[src/rtl/prbs_seq_ctrl.sv]
// prbs_seq_ctrl: test sequencer for the PRBS-15 / byte-sequence-detector path.
// On start it emits a 32-bit marker (MSB byte first) a programmable number of
// times. It then forwards PRBS_BYTES generator bytes and waits a bounded time
// for the detector flag. A one-cycle report with pass/fail follows.
// Optional feature macro: PRBS_SEQ_CTRL_ABORT_EN adds an abort input that cuts
// any running sequence short with a failing report.
module prbs_seq_ctrl #(
    parameter logic [31:0] PATTERN    = 32'hCCDDEEFF,
    parameter int          PRBS_BYTES = 16,
    parameter int          TIMEOUT    = 8
) (
    input  logic       clk,
    input  logic       rst,
    input  logic       start,
    input  logic [1:0] n,
    input  logic [7:0] prbs_byte,
    input  logic       det_flag,
`ifdef PRBS_SEQ_CTRL_ABORT_EN
    input  logic       abort,
`endif
    output logic       prbs_en,
    output logic [7:0] byte_out,
    output logic       byte_vld,
    output logic       busy,
    output logic       done,
    output logic       pass
);

    localparam int CW = $clog2(PRBS_BYTES + 1);
    localparam int TW = (TIMEOUT > 1) ? $clog2(TIMEOUT) : 1;

    localparam logic [2:0] S_IDLE    = 3'd0;
    localparam logic [2:0] S_PATTERN = 3'd1;
    localparam logic [2:0] S_PRBS    = 3'd2;
    localparam logic [2:0] S_WAIT    = 3'd3;
    localparam logic [2:0] S_REPORT  = 3'd4;

    // Marker byte selected by the 2-bit byte index, MSB byte first.
    function automatic logic [7:0] pat_byte(input logic [1:0] idx);
        logic [7:0] b;
        case (idx)
            2'd0:    b = PATTERN[31:24];
            2'd1:    b = PATTERN[23:16];
            2'd2:    b = PATTERN[15:8];
            default: b = PATTERN[7:0];
        endcase
        return b;
    endfunction

    logic [2:0]    r_state;
    logic [1:0]    r_idx;
    logic [2:0]    r_rep;
    logic [2:0]    r_reps;
    logic [CW-1:0] r_cnt;
    logic [TW-1:0] r_tmr;
    logic          r_det_seen;
    logic [7:0]    r_byte_out;
    logic          r_byte_vld;
    logic          r_busy;
    logic          r_done;
    logic          r_pass;

    logic [2:0]    w_state_nxt;
    logic [1:0]    w_idx_nxt;
    logic [2:0]    w_rep_nxt;
    logic [2:0]    w_reps_nxt;
    logic [CW-1:0] w_cnt_nxt;
    logic [TW-1:0] w_tmr_nxt;
    logic          w_det_nxt;
    logic [7:0]    w_byte_nxt;
    logic          w_vld_nxt;
    logic          w_done_nxt;
    logic          w_pass_nxt;
    logic          w_det_live;
    logic          w_abort;

`ifdef PRBS_SEQ_CTRL_ABORT_EN
    assign w_abort = abort;
`else
    assign w_abort = 1'b0;
`endif

    // Detector flag seen so far, including the flag of the current cycle.
    assign w_det_live = r_det_seen | det_flag;

    assign prbs_en  = (r_state == S_PRBS);
    assign byte_out = r_byte_out;
    assign byte_vld = r_byte_vld;
    assign busy     = r_busy;
    assign done     = r_done;
    assign pass     = r_pass;

    // Next-state and next-output computation for the sequencer FSM.
    always_comb begin
        w_state_nxt = r_state;
        w_idx_nxt   = r_idx;
        w_rep_nxt   = r_rep;
        w_reps_nxt  = r_reps;
        w_cnt_nxt   = r_cnt;
        w_tmr_nxt   = r_tmr;
        w_det_nxt   = r_det_seen;
        w_byte_nxt  = r_byte_out;
        w_vld_nxt   = r_byte_vld;
        w_done_nxt  = 1'b0;
        w_pass_nxt  = r_pass;
        case (r_state)
            S_IDLE: begin
                if (start) begin
                    w_reps_nxt  = (n == 2'd0) ? 3'd4 : {1'b0, n};
                    w_det_nxt   = 1'b0;
                    w_pass_nxt  = 1'b0;
                    w_byte_nxt  = pat_byte(2'd0);
                    w_vld_nxt   = 1'b1;
                    w_idx_nxt   = 2'd1;
                    w_rep_nxt   = 3'd0;
                    w_cnt_nxt   = {CW{1'b0}};
                    w_tmr_nxt   = {TW{1'b0}};
                    w_state_nxt = S_PATTERN;
                end else begin
                    w_state_nxt = S_IDLE;
                end
            end
            S_PATTERN: begin
                w_det_nxt = w_det_live;
                if (w_abort) begin
                    w_vld_nxt   = 1'b0;
                    w_done_nxt  = 1'b1;
                    w_pass_nxt  = 1'b0;
                    w_state_nxt = S_REPORT;
                end else if ((r_idx == 2'd0) && (r_rep == r_reps)) begin
                    // All 4*reps marker bytes are out; first PRBS byte follows.
                    w_byte_nxt  = prbs_byte;
                    w_cnt_nxt   = CW'(1);
                    w_state_nxt = S_PRBS;
                end else begin
                    w_byte_nxt = pat_byte(r_idx);
                    w_idx_nxt  = r_idx + 2'd1;
                    if (r_idx == 2'd3) begin
                        w_rep_nxt = r_rep + 3'd1;
                    end else begin
                        w_rep_nxt = r_rep;
                    end
                end
            end
            S_PRBS: begin
                w_det_nxt = w_det_live;
                if (w_abort) begin
                    w_vld_nxt   = 1'b0;
                    w_done_nxt  = 1'b1;
                    w_pass_nxt  = 1'b0;
                    w_state_nxt = S_REPORT;
                end else if (r_cnt == CW'(PRBS_BYTES)) begin
                    w_vld_nxt   = 1'b0;
                    w_tmr_nxt   = {TW{1'b0}};
                    w_state_nxt = S_WAIT;
                end else begin
                    w_byte_nxt = prbs_byte;
                    w_cnt_nxt  = r_cnt + CW'(1);
                end
            end
            S_WAIT: begin
                w_det_nxt = w_det_live;
                if (w_abort) begin
                    w_done_nxt  = 1'b1;
                    w_pass_nxt  = 1'b0;
                    w_state_nxt = S_REPORT;
                end else if (r_det_seen || (r_tmr == TW'(TIMEOUT - 1))) begin
                    // The flag of the final timer cycle still counts toward pass.
                    w_done_nxt  = 1'b1;
                    w_pass_nxt  = w_det_live;
                    w_state_nxt = S_REPORT;
                end else begin
                    w_tmr_nxt = r_tmr + TW'(1);
                end
            end
            S_REPORT: begin
                w_state_nxt = S_IDLE;
            end
            default: begin
                w_vld_nxt   = 1'b0;
                w_state_nxt = S_IDLE;
            end
        endcase
    end

    // State, counters and registered outputs; async active-low reset.
    always_ff @(posedge clk or negedge rst) begin
        if (!rst) begin
            r_state    <= S_IDLE;
            r_idx      <= 2'd0;
            r_rep      <= 3'd0;
            r_reps     <= 3'd0;
            r_cnt      <= {CW{1'b0}};
            r_tmr      <= {TW{1'b0}};
            r_det_seen <= 1'b0;
            r_byte_out <= 8'd0;
            r_byte_vld <= 1'b0;
            r_busy     <= 1'b0;
            r_done     <= 1'b0;
            r_pass     <= 1'b0;
        end else begin
            r_state    <= w_state_nxt;
            r_idx      <= w_idx_nxt;
            r_rep      <= w_rep_nxt;
            r_reps     <= w_reps_nxt;
            r_cnt      <= w_cnt_nxt;
            r_tmr      <= w_tmr_nxt;
            r_det_seen <= w_det_nxt;
            r_byte_out <= w_byte_nxt;
            r_byte_vld <= w_vld_nxt;
            r_busy     <= (w_state_nxt != S_IDLE);
            r_done     <= w_done_nxt;
            r_pass     <= w_pass_nxt;
        end
    end

endmodule
[config.mk]
export PLATFORM = ihp-sg13g2
export DESIGN_NAME = prbs_seq_ctrl
export DESIGN_NICKNAME = d
export VERILOG_FILES = /design/src/rtl/prbs_seq_ctrl.sv
export SDC_FILE = /design/constraint.sdc
export NUM_CORES = 1
export LEC_CHECK = 0
export BUFFER_PORTS_ARGS = -buffer_cell sg13g2_buf_2
export CAP_MARGIN = 20
export CORE_UTILIZATION = 53
export DETAILED_ROUTE_END_ITERATION = 10
export GPL_ROUTABILITY_DRIVEN = 0
export HOLD_SLACK_MARGIN = 0.08
export PLACE_DENSITY = 0.78
export SYNTH_ARGS = -nofsm -noshare
export SYNTH_HDL_FRONTEND = slang
export SYNTH_SLANG_ARGS = --single-unit
[constraint.sdc]
create_clock -name clk -period 2.8 [get_ports clk]
set_input_delay 0.28 -clock clk [delete_from_list [all_inputs] [get_ports clk]]
set_output_delay 0.28 -clock clk [all_outputs]
set_load 0.005 [all_outputs]
After elaboration in Yosys (flattened, before gate mapping)
Cells that the tools add are included.
{"block": "word_totals", "latchBits": 0, "wordCells": 92, "mem_bits_ro": 0, "n_memories": 0, "inputBits": 14, "reg_bits": 32, "ram_bits": 0, "output_inout_bits": 13}
{"block": "op_classes", "mul": 0, "n_addsub": 4, "div_mod_pow": 0, "n_mux": 34, "n_bitwise": 2, "n_lt_le_gt_ge": 0, "n_reduce_logical": 22, "n_shift": 0, "eq_ne": 18}
{"cell": "$mux W3", "count": 9}
{"cell": "$mux W8", "count": 3}
{"cell": "$pmux W8 S3", "count": 1}
{"cell": "$pmux W6 S3", "count": 1}
{"cell": "$mux W5", "count": 3}
{"cell": "$pmux W5 S3", "count": 1}
{"cell": "$ne A2 B2 Y1 const B", "count": 7}
{"cell": "$pmux W3 S4", "count": 1}
{"cell": "$reduce_and A3 Y1", "count": 4}
{"cell": "$reduce_and A4 Y1", "count": 3}
{"cell": "$pmux W3 S3", "count": 1}
{"cell": "$reduce_bool A3 Y1", "count": 3}
{"cell": "$mux W1", "count": 7}
{"cell": "$add A3 B1 Y3 const B", "count": 2}
{"cell": "$eq A3 B2 Y1 const B", "count": 2}
{"cell": "$eq A3 B3 Y1 const B", "count": 2}
{"cell": "$pmux W3 S2", "count": 1}
{"cell": "$reduce_bool A2 Y1", "count": 3}
{"cell": "$reduce_or A3 Y1", "count": 2}
{"cell": "$add A5 B1 Y5 const B", "count": 1}
{"cell": "$eq A5 B5 Y1 const B", "count": 1}
{"cell": "$eq A2 B2 Y1 const B", "count": 2}
{"cell": "$logic_not A2 Y1", "count": 2}
{"cell": "$mux W2", "count": 2}
{"cell": "other kinds (14)", "count": 16}

Depth between registers and ports, before layout
Gate-level depths: netlist of run 1.
{"block": "depth", "ltp_word": 5, "ltp_mapped": 7, "ltp_nobuf": 6}

Worst setup path before layout of run 1
Ideal clock, no wire load.
{"block": "synth_timing", "path_kind": "register to register", "startpoint": "reg r_rep[0]", "endpoint": "reg r_cnt[3]", "t_arrival_ps": 991, "period_less_slack_ps": 1110, "path_stages_with_launch": 6, "n_path_buf": 0, "setup_time_ps": 119, "required_time_ps": 2681, "setup_slack_ps": 1690, "cell_sequence": "dfrbpq_1 xnor2_1 nand4_1 a221oi_1 nand2_1 a21o_1"}
{"block": "synth_between", "elab_chain_cells": 4}
{"item": "start, declared", "line": "52", "text": "logic [2:0] r_rep;"}
{"item": "start signal, assigned", "line": "204", "text": "r_rep <= w_rep_nxt;"}
{"item": "$eq A3 B3 Y1", "line": "130", "text": "end else if ((r_idx == 2'd0) && (r_rep == r_reps)) begin"}
{"item": "$logic_and A1 B1 Y1", "line": "130"}
{"item": "$ne A2 B2 Y1 (no line)"}
{"item": "$reduce_and A4 Y1 (no line)"}
{"item": "end signal, assigned", "line": "193", "text": "r_cnt <= {CW{1'b0}};"}
{"item": "end signal, assigned", "line": "206", "text": "r_cnt <= w_cnt_nxt;"}
{"item": "end, declared", "line": "54", "text": "logic [CW-1:0] r_cnt;"}
Every way passes these cells.
A chain may end at the register's enable or synchronous reset.

==> results of run 1 <==
-- final cells by class --
| class | count | area (µm²) | area share |
|---|---|---|---|
| sequential | 31 | 1520 | 0.477 |
| clock inverter | 1 | 5.44 | 0.00171 |
| inverter | 6 | 34.5 | 0.0108 |
| multi-input combinational | 121 | 1180 | 0.372 |
| timing repair buffer | 36 | 308 | 0.0970 |
| clock buffer | 9 | 131 | 0.0411 |
-- cells in the mapped netlist (all sizes together) (2+ instances only) --
library cell | count | area, µm²
xnor2 | 4 | 58.1
nand3 | 7 | 63.5
a21oi | 21 | 196
a22oi | 3 | 32.5
a21o | 5 | 63.5
o21ai | 14 | 127
mux2 | 4 | 72.6
and2 | 3 | 27.2
nor2 | 18 | 131
nor3 | 10 | 98.0
nor4 | 2 | 43.5
buf | 4 | 47.2
nor2b | 9 | 81.6
nand2 | 12 | 87.1
dfrbpq | 31 | 1520
nand2b | 4 | 36.3
inv | 6 | 34.5
-- worst max-delay path, cell delays in order (launching register included) --
cell      delay [ns]
dfrbpq_1        0.20
buf_1           0.16
nor2b_1         0.21
nand2_1         0.21
inv_1           0.16
buf_2           0.11
-- how the worst min path moves through the flow --
stage,start,slack (ns),to
2_1_floorplan,byte_out[0],0.29,byte_out[0]
3_3_place_gp,byte_out[3],0.29,byte_out[3]
5_1_grt,n[0],0.25,r_reps[2]
3_5_place_dp,byte_out[1],0.30,byte_out[1]
4_1_cts,n[0],0.25,r_reps[2]
6_report,n[0],0.27,r_reps[2]
-- registers in the layout (all words and copies together) (netlist names) --
register / cells
r_rep: 3
pass: 1
r_cnt: 5
byte_out: 8
r_tmr: 3
byte_vld: 1
r_idx: 2
done: 1
busy: 1
r_reps: 3
r_state: 2
r_det_seen: 1
-- logic make-up after synthesis --
family / Yosys count / share of synthesized area
simple gates: 69 / 0.222
mux: 4 / 0.0261
xor+xnor: 4 / 0.0209
compound gates: 44 / 0.156
buf+inv: 10 / 0.0293
flops: 31 / 0.546
-- per-layer routing --
metal	share of wire	global-route usage	vias up
Metal4	0.052	0	0
Metal3	0.46	0.106	52
Metal5	0	0	-
Metal2	0.49	0.174	608
Metal1	-	-	676
-- power groups by stage --
stage / sequential (mW) / combinational, mW / clock (mW)
6_report: 0.902 / 0.512 / 0.218
5_1_grt: 0.916 / 0.576 / 0.242
4_1_cts: 0.902 / 0.512 / 0.224
3_5_place_dp: 0.908 / 0.505 / 0
3_3_place_gp: 0.899 / 0.490 / 0
2_1_floorplan: 0.882 / 0.362 / 0
-- through the flow --
step                cell area [µm²]  setup slack, ns  std cells
finish                         3180             1.25        204
global route                   3180             1.11        204
CTS                            3180             1.26        204
detailed placement             3040             1.42        194
global placement               3040             1.50        194
floorplan                      2780             1.69        162
==> results_dict.tcl, run 1 <==
set metrics [dict create \
    powerDensity_nw_per_um2 513 \
    num_io_pins 27 \
    dpl.hpwl_mm 3.88 \
    finish.utilization 0.649 \
    diodes 0 \
    drt_first_pass_iters 4 \
    postSynthAreaPerCell_um2 17.2 \
    worstMarginPinSlew_ns 0.360 \
    yosysUniqueCellTypes 27 \
    finalHoldViolCount 0 \
    clock-sinks 31 \
    clockBufferDepth 2 \
    status "finished, final reports clean" \
    power.switching_mw 0.478 \
    fin_crit_ns 1.55 \
    grt_use_total 0.0679 \
    ant_nets 0 \
    die_h_um 107 \
    cts_buffers 9 \
    final_common_cell "dfrbpq_1" \
    path_class "reg2out" \
    final_nets 219 \
    cp.arrival_ns 1.27 \
    synth_area_um2 2780 \
    drt_iter0_drc 119 \
    cp-start-kind "flop" \
    cts_max_level 3 \
    cts_tree "done" \
    rr_endpoint "byte_out[7]" \
    layout_common_cells "dfrbpq_1, buf_2, a21oi_1" \
    rrSetupSlack_ns 1.40 \
    power_report.internal_total_mw 1.15 \
    clk_latency_ns 0.21 \
    syn_nets 176 \
    wl_metal3_mm 2.32 \
    rows 18 \
    ys.flop_type "dfrbpq_1" \
    avgViaCountPerCell 6.55 \
    drc 0 \
    wl_metal2_mm 2.50 \
    path_clk_slew_ns 0.04 \
    fin_crit_sh 0.553 \
    syn_inst 162 \
    hold_depth 3 \
    cp_max_fo 8 \
    initial_core_util 0.568 \
    endpoint_kind "output pin" \
    fill_cells 242 \
    fmax_mhz 646 \
    wl_per_cell_um 24.9 \
    maxCapViolCount 0 \
    power_leakage_nw 125 \
    area.growth.synth_to_final_pct 14.3 \
    synth_warnings 1 \
    die_x_um 107 \
    p_seq_frac 0.553 \
    maxSlewHeadroom 0.856 \
    swShare 0.293 \
    hold_slack_ns 0.266 \
    timing.rr.start "done" \
    grt_pass1_wl_mm 8.34 \
    hold_path_class "in2reg" \
    via_count 1336 \
    critPathRequiredTime_ns 2.52 \
    skew_ns 0.00542 \
    grt-ovfl-total 0 \
    peakVddDrop_uv 6790 \
    grt_max_degree 9 \
    cp-endpoint "prbs_en" \
    postRouteWirelength_mm 5.08 \
    power_mw 1.63 \
    pwr-share-clk 0.134 \
    drive_gt1_frac 0.196 \
    r2r_cells 6 \
    coreArea_um2 4900 \
    drv_slew 0 \
    numPortBuffers 26 \
    root_buffer "buf_4" \
    postCtsSetupRepairBufs 0 \
    antenna_found_initial 0 \
    ys_seq_area_frac 0.546 \
    cts_resized 0 \
    ctsHoldBuffers 0 \
    first_global_vias 1337 \
    well_tap_count 0 \
    drv_fanout 0 \
    p_comb_frac 0.313 \
    finalSetupTns_ns 0 \
    setup-violations-final 0 \
    rsz0062_at_grt "false" \
    dieArea_um2 11500 \
    yosys_register_bits 31 \
    wl_metal4_um 264 \
    startpoint "done" \
]
(Power assumes the default switching activity.)
==> inputs of run 2 (changes only) <==
--- a/config.mk
+++ b/config.mk
@@ -5,13 +5,14 @@
 export SDC_FILE = /design/constraint.sdc
 export NUM_CORES = 1
 export LEC_CHECK = 0
+export ABC_AREA = 1
 export BUFFER_PORTS_ARGS = -buffer_cell sg13g2_buf_2
 export CAP_MARGIN = 20
-export CORE_UTILIZATION = 53
+export CORE_UTILIZATION = 50
 export DETAILED_ROUTE_END_ITERATION = 10
 export GPL_ROUTABILITY_DRIVEN = 0
 export HOLD_SLACK_MARGIN = 0.08
-export PLACE_DENSITY = 0.78
+export PLACE_DENSITY = 0.77
 export SYNTH_ARGS = -nofsm -noshare
 export SYNTH_HDL_FRONTEND = slang
 export SYNTH_SLANG_ARGS = --single-unit
==> constraint.sdc (replaced) <==
create_clock -name clk -period 1.3 [get_ports clk]
set_input_delay 0.13 -clock clk [delete_from_list [all_inputs] [get_ports clk]]
set_output_delay 0.13 -clock clk [all_outputs]
set_load 0.005 [all_outputs]
==> run 2 against run 1 <==
Against the previous run:
- clock skew is 0.0014 ns lower
- critical path type is now reg2reg
- die area up 5.0%
- sequential cell count is the same
- cell count up 17%
- worst setup slack worse by 1.1 ns
- clock-buffer cell count did not move
- critical path depth increased by 5
- global-route usage down 0.86 points
- sequential share of layout area is 2.1 points lower
- synthesized cell count is 16% higher
- via count is 3.0% lower
==> results_dict.tcl, run 2 <==
set metrics [dict create \
    hold_depth 3 \
    rsz0062_at_grt "false" \
    finalSetupTns_ns 0 \
    initial_core_util 0.525 \
    finish.utilization 0.618 \
    dpl.hpwl_mm 3.77 \
    fin_crit_ns 1.12 \
    num_io_pins 27 \
    coreArea_um2 5380 \
    synth_warnings 1 \
    grt_max_degree 9 \
    cp_max_fo 4 \
    postSynthAreaPerCell_um2 15.0 \
    cts_tree "done" \
    yosysUniqueCellTypes 23 \
    diodes 0 \
    powerDensity_nw_per_um2 1070 \
    maxCapViolCount 0 \
    syn_nets 202 \
    die_x_um 110 \
    cts_max_level 3 \
    critPathRequiredTime_ns 1.40 \
    dp_worst_setup_slack_ns 0.134 \
    rows 19 \
    postRouteWirelength_mm 4.76 \
    well_tap_count 0 \
    yosysTopAreaCellShare 0.538 \
    syn_inst 188 \
    cp-start-kind "flop" \
    cp.arrival_ns 1.22 \
    fmax_mhz 891 \
    synth_area_um2 2820 \
    drv_fanout 0 \
    power_leakage_nw 145 \
    wl_metal2_mm 2.65 \
    clk_latency_ns 0.22 \
    dieArea_um2 12100 \
    final_common_cell "nand2_1" \
    root_buffer "buf_4" \
    area.growth.synth_to_final_pct 17.7 \
    numPortBuffers 26 \
    clock-sinks 31 \
    setup-violations-final 0 \
    synth_area_leader_cell "dfrbpq_1" \
    setup_ws_ns 0.178 \
    wl_per_cell_um 20.0 \
    drc 0 \
    wl_metal3_mm 2.03 \
    drive_gt1_frac 0.193 \
    grt-ovfl-total 0 \
    endpoint_kind "flop" \
    peakVddDrop_uv 11400 \
    clockBufferDepth 2 \
    first_global_vias 1330 \
    synthTopCellsByArea "dfrbpq_1, nand2_1, a21oi_1" \
    path_clk_slew_ns 0.04 \
    avgViaCountPerCell 5.45 \
    fill_cells 292 \
    path_class "reg2reg" \
    grt_use_total 0.0593 \
    ys_seq_area_frac 0.538 \
    regArea_um2 1520 \
    wl_metal4_um 76 \
    drt_iter0_drc 58 \
    drt_first_pass_iters 4 \
    worstMarginPinSlew_ns 0.220 \
    die_h_um 110 \
    drv_slew 0 \
    antenna_found_initial 0 \
    via_count 1296 \
    r2r_cells 10 \
    ys.flop_type "dfrbpq_1" \
    finalHoldViolCount 0 \
    final_nets 253 \
    layout_common_cells "nand2_1, dfrbpq_1, nor2_1" \
    multiInputGateArea_um2 1120 \
    hold_path_class "in2reg" \
    largest_reg_flops 8 \
    status "finished, final reports clean" \
    maxSlewHeadroom 0.912 \
    ant_nets 0 \
    skew_ns 0.00405 \
    yosys_register_bits 31 \
    cts_buffers 9 \
    synth_most_common_cell "nand2_1" \
    grt_pass1_wl_mm 7.76 \
    synthTopCellsByCount "nand2_1, dfrbpq_1, nor2_1" \
    fin_crit_sh 0.863 \
]
[run 2: timing repair]
item / 4_1_cts / 5_1_grt
hold buffers: 1 / 3
endpoints found under the hold margin: 1 / 3
gates resized for setup: 0 / 0
endpoints found under the setup margin: 0 / 2
setup buffers: 0 / 1
[run 2: report_power, final]
| part | total (mW) | switching [mW] | internal [mW] |
|---|---|---|---|
| Sequential | 1.94 | 0.148 | 1.79 |
| Combinational | 1.15 | 0.687 | 0.458 |
| Clock | 0.471 | 0.217 | 0.255 |
| Total | 3.56 | 1.05 | 2.50 |
[run 2: final cells by class]
| cell class | count | share of cell area |
|---|---|---|
| Sequential cell | 31 | 0.457 |
| Inverter | 27 | 0.0480 |
| Multi-Input combinational cell | 129 | 0.337 |
| Clock inverter | 1 | 0.00164 |
| Timing Repair Buffer | 41 | 0.117 |
| Clock buffer | 9 | 0.0393 |
[run 2: cell families (layout without fill, tap and decap cells)]
kind of cell / count (synthesis) / in the layout / synth area share
AO/OA/AOI/OAI: 38 / 38 / 0.127
flip-flops: 31 / 31 / 0.538
AND/OR/NAND/NOR: 87 / 87 / 0.249
multiplexers: 1 / 1 / 0.00643
XOR/XNOR: 3 / 3 / 0.0154
buffers and inverters: 28 / 78 / 0.0649
[run 2: final timing paths]
kind                                    from           to  slack, ns
worst max-delay path                    done     r_tmr[1]       0.18
worst min-delay path            prbs_byte[4]  byte_out[4]        0.1
worst max register to register          done     r_tmr[1]       0.18
worst min register to register      r_tmr[1]     r_tmr[1]       0.31
max in group asynchronous                rst     r_rep[1]       0.88
min in group asynchronous                rst     r_tmr[2]       0.14
[run 2: routing by layer]
metal / global-route usage / vias to the layer above / share of wire
Metal1: - / 730 / -
Metal2: 0.150 / 552 / 0.56
Metal3: 0.0940 / 14 / 0.43
Metal4: 0 / 0 / 0.016
Metal5: 0 / - / 0
[run 2: critical path: stages, from the launching register on]
cell and delay, ns:
dfrbpq_1 0.24, inv_4 0.05, nand3_1 0.04, buf_4 0.11, inv_1 0.04, buf_1 0.09, nand2_1 0.09, nand3_1 0.15
nor2_1 0.11, nor2_1 0.05, nor2_1 0.05
[run 2: metrics by stage]
stage / power, mW / hold slack [ns] / instances / area, µm²
3_5_place_dp: 3.09 / 0.296 / 223 / 3110
6_report: 3.56 / 0.0950 / 238 / 3320
2_1_floorplan: 2.72 / 0.227 / 188 / 2820
5_1_grt: 3.82 / 0.0805 / 238 / 3320
3_3_place_gp: 3.07 / 0.294 / 223 / 3110
4_1_cts: 3.58 / 0.0853 / 234 / 3260
==> inputs of run 3 (changes only) <==
--- a/config.mk
+++ b/config.mk
@@ -6,9 +6,10 @@
 export NUM_CORES = 1
 export LEC_CHECK = 0
 export ABC_AREA = 1
+export ABC_CLOCK_PERIOD_IN_PS = 1400
 export BUFFER_PORTS_ARGS = -buffer_cell sg13g2_buf_2
 export CAP_MARGIN = 20
-export CORE_UTILIZATION = 50
+export CORE_UTILIZATION = 53
 export DETAILED_ROUTE_END_ITERATION = 10
 export GPL_ROUTABILITY_DRIVEN = 0
 export HOLD_SLACK_MARGIN = 0.08
==> constraint.sdc (replaced) <==
create_clock -name clk -period 1.4 [get_ports clk]
set_input_delay 0.14 -clock clk [delete_from_list [all_inputs] [get_ports clk]]
set_output_delay 0.14 -clock clk [all_outputs]
set_load 0.005 [all_outputs]
==> run 3 against run 2 <==
Against the previous run:
- combinational power fell by 7%
- final area decreased by 2.8%
- die area fell by 3.9%
- largest cell class unchanged
==> results_dict.tcl, run 3 (synthesis results as in run 2) <==
set metrics [dict create \
    fin_crit_sh 0.851 \
    setup_ws_ns 0.208 \
    dpl.hpwl_mm 3.85 \
    grt.busiest_layer "Metal2" \
    multiInputGateArea_um2 1120 \
    coreArea_um2 4930 \
    clock-sinks 31 \
    cts_buffers 9 \
    initial_core_util 0.572 \
    cts_max_level 3 \
    final_common_cell "nand2_1" \
    antenna_found_initial 0 \
    peakVddDrop_uv 8670 \
    cp-start-kind "flop" \
    hold_path_class "in2reg" \
    grt-ovfl-total 0 \
    dp_worst_setup_slack_ns 0.233 \
    well_tap_count 0 \
    p_comb_frac 0.324 \
    rows 18 \
    power_report.internal_total_mw 2.31 \
    drive_gt1_frac 0.199 \
    postCtsSetupRepairBufs 0 \
    grt_pass1_wl_mm 8.23 \
    cts_resized 0 \
    wl_metal4_um 70 \
    dieArea_um2 11700 \
    rrSetupSlack_ns 0.21 \
    area.growth.synth_to_final_pct 14.5 \
    final_nets 246 \
    root_buffer "buf_4" \
    dpl.cell_count 221 \
    drt_iter0_drc 57 \
    endpoint_kind "flop" \
    fill_cells 275 \
    pwr-share-clk 0.131 \
    drc 0 \
    powerDensity_nw_per_um2 1020 \
    maxSlewHeadroom 0.909 \
    power_mw 3.30 \
    gr-usage-metal2 0.172 \
    grt_use_total 0.0656 \
    ctsHoldBuffers 0 \
    power.switching_mw 0.988 \
    rsz0062_at_grt "false" \
    fmax_mhz 839 \
    drt_first_pass_iters 4 \
    timing.rr.start "done" \
    swShare 0.299 \
    r2r_cells 8 \
    largest_reg_flops 8 \
    ant_nets 0 \
    via_count 1317 \
    startpoint "done" \
    num_io_pins 27 \
    first_global_vias 1418 \
    postRouteWirelength_mm 4.82 \
    final_area_um2 3230 \
    maxCapViolCount 0 \
    gr-usage-metal4 0 \
    wl_metal3_mm 2.02 \
    cts_tree "done" \
    worstHoldStart "prbs_byte[1]" \
    finalSetupTns_ns 0 \
    critPathRequiredTime_ns 1.49 \
    placedInstanceArea_um2 3100 \
    worstMarginPinSlew_ns 0.228 \
    wl_per_cell_um 20.8 \
    path_class "reg2reg" \
    drv_slew 0 \
    path_clk_slew_ns 0.04 \
    clockBufferDepth 2 \
    drv_fanout 0 \
    diodes 0 \
    regArea_um2 1520 \
    fin_crit_ns 1.19 \
    clk_latency_ns 0.21 \
    grt_max_degree 9 \
    die_x_um 108 \
    grt_use_metal3 0.0995 \
    hold_depth 3 \
    skew_ns 0.00507 \
    avgViaCountPerCell 5.70 \
    p_seq_frac 0.546 \
    cp_max_fo 6 \
    cp.arrival_ns 1.28 \
    stdcell_count 231 \
    status "finished, final reports clean" \
    die_h_um 108 \
    finalHoldViolCount 0 \
    wl_metal2_mm 2.73 \
    power_leakage_nw 118 \
    layout_common_cells "nand2_1, dfrbpq_1, nor2_1, buf_2, inv_1" \
    numPortBuffers 26 \
    setup-violations-final 0 \
]
-- run 3: area by class of cell --
class / count / share of cell area
flip-flops and latches: 31 / 0.470
inverters: 27 / 0.0494
clock buffers: 9 / 0.0404
multi-input cells: 129 / 0.347
repair buffers: 34 / 0.0915
clock inverters: 1 / 0.00168
-- run 3: path summary, 6_finish.rpt --
check | to
worst min-delay path | byte_out[1]
max in group asynchronous | pass
worst max register to register | byte_out[7]
min in group asynchronous | byte_out[2]
worst min register to register | r_cnt[3]
worst max-delay path | byte_out[7]
-- run 3: worst max-delay path: stages (launching register included) --
cell	delay (ns)
dfrbpq_1	0.22
inv_4	0.04
nand3_1	0.12
inv_1	0.13
nand3_1	0.16
nor2b_2	0.15
buf_1	0.11
nor2_1	0.09
a21oi_1	0.04
-- run 3: per-stage QoR --
| stage | hold WS [ns] | util |
|---|---|---|
| after floorplan | 0.237 | - |
| after global placement | 0.292 | 0.628 |
| final | 0.105 | 0.655 |
| after CTS | 0.0950 | 0.655 |
| after global routing | 0.0854 | 0.655 |
| after detailed placement | 0.295 | 0.628 |
-- run 3: power groups by stage --
stage,Clock (mW),Combinational [mW],Sequential [mW]
2_1_floorplan,0,0.739,1.79
3_3_place_gp,0,1.02,1.81
3_5_place_dp,0,1.07,1.82
4_1_cts,0.440,1.07,1.80
5_1_grt,0.477,1.23,1.83
6_report,0.431,1.07,1.80
-- run 3: routing by layer --
| layer | part of all wire | vias to the layer above |
|---|---|---|
| Metal3 | 0.42 | 16 |
| Metal5 | 0 | - |
| Metal1 | - | 715 |
| Metal4 | 0.015 | 0 |
| Metal2 | 0.57 | 586 |
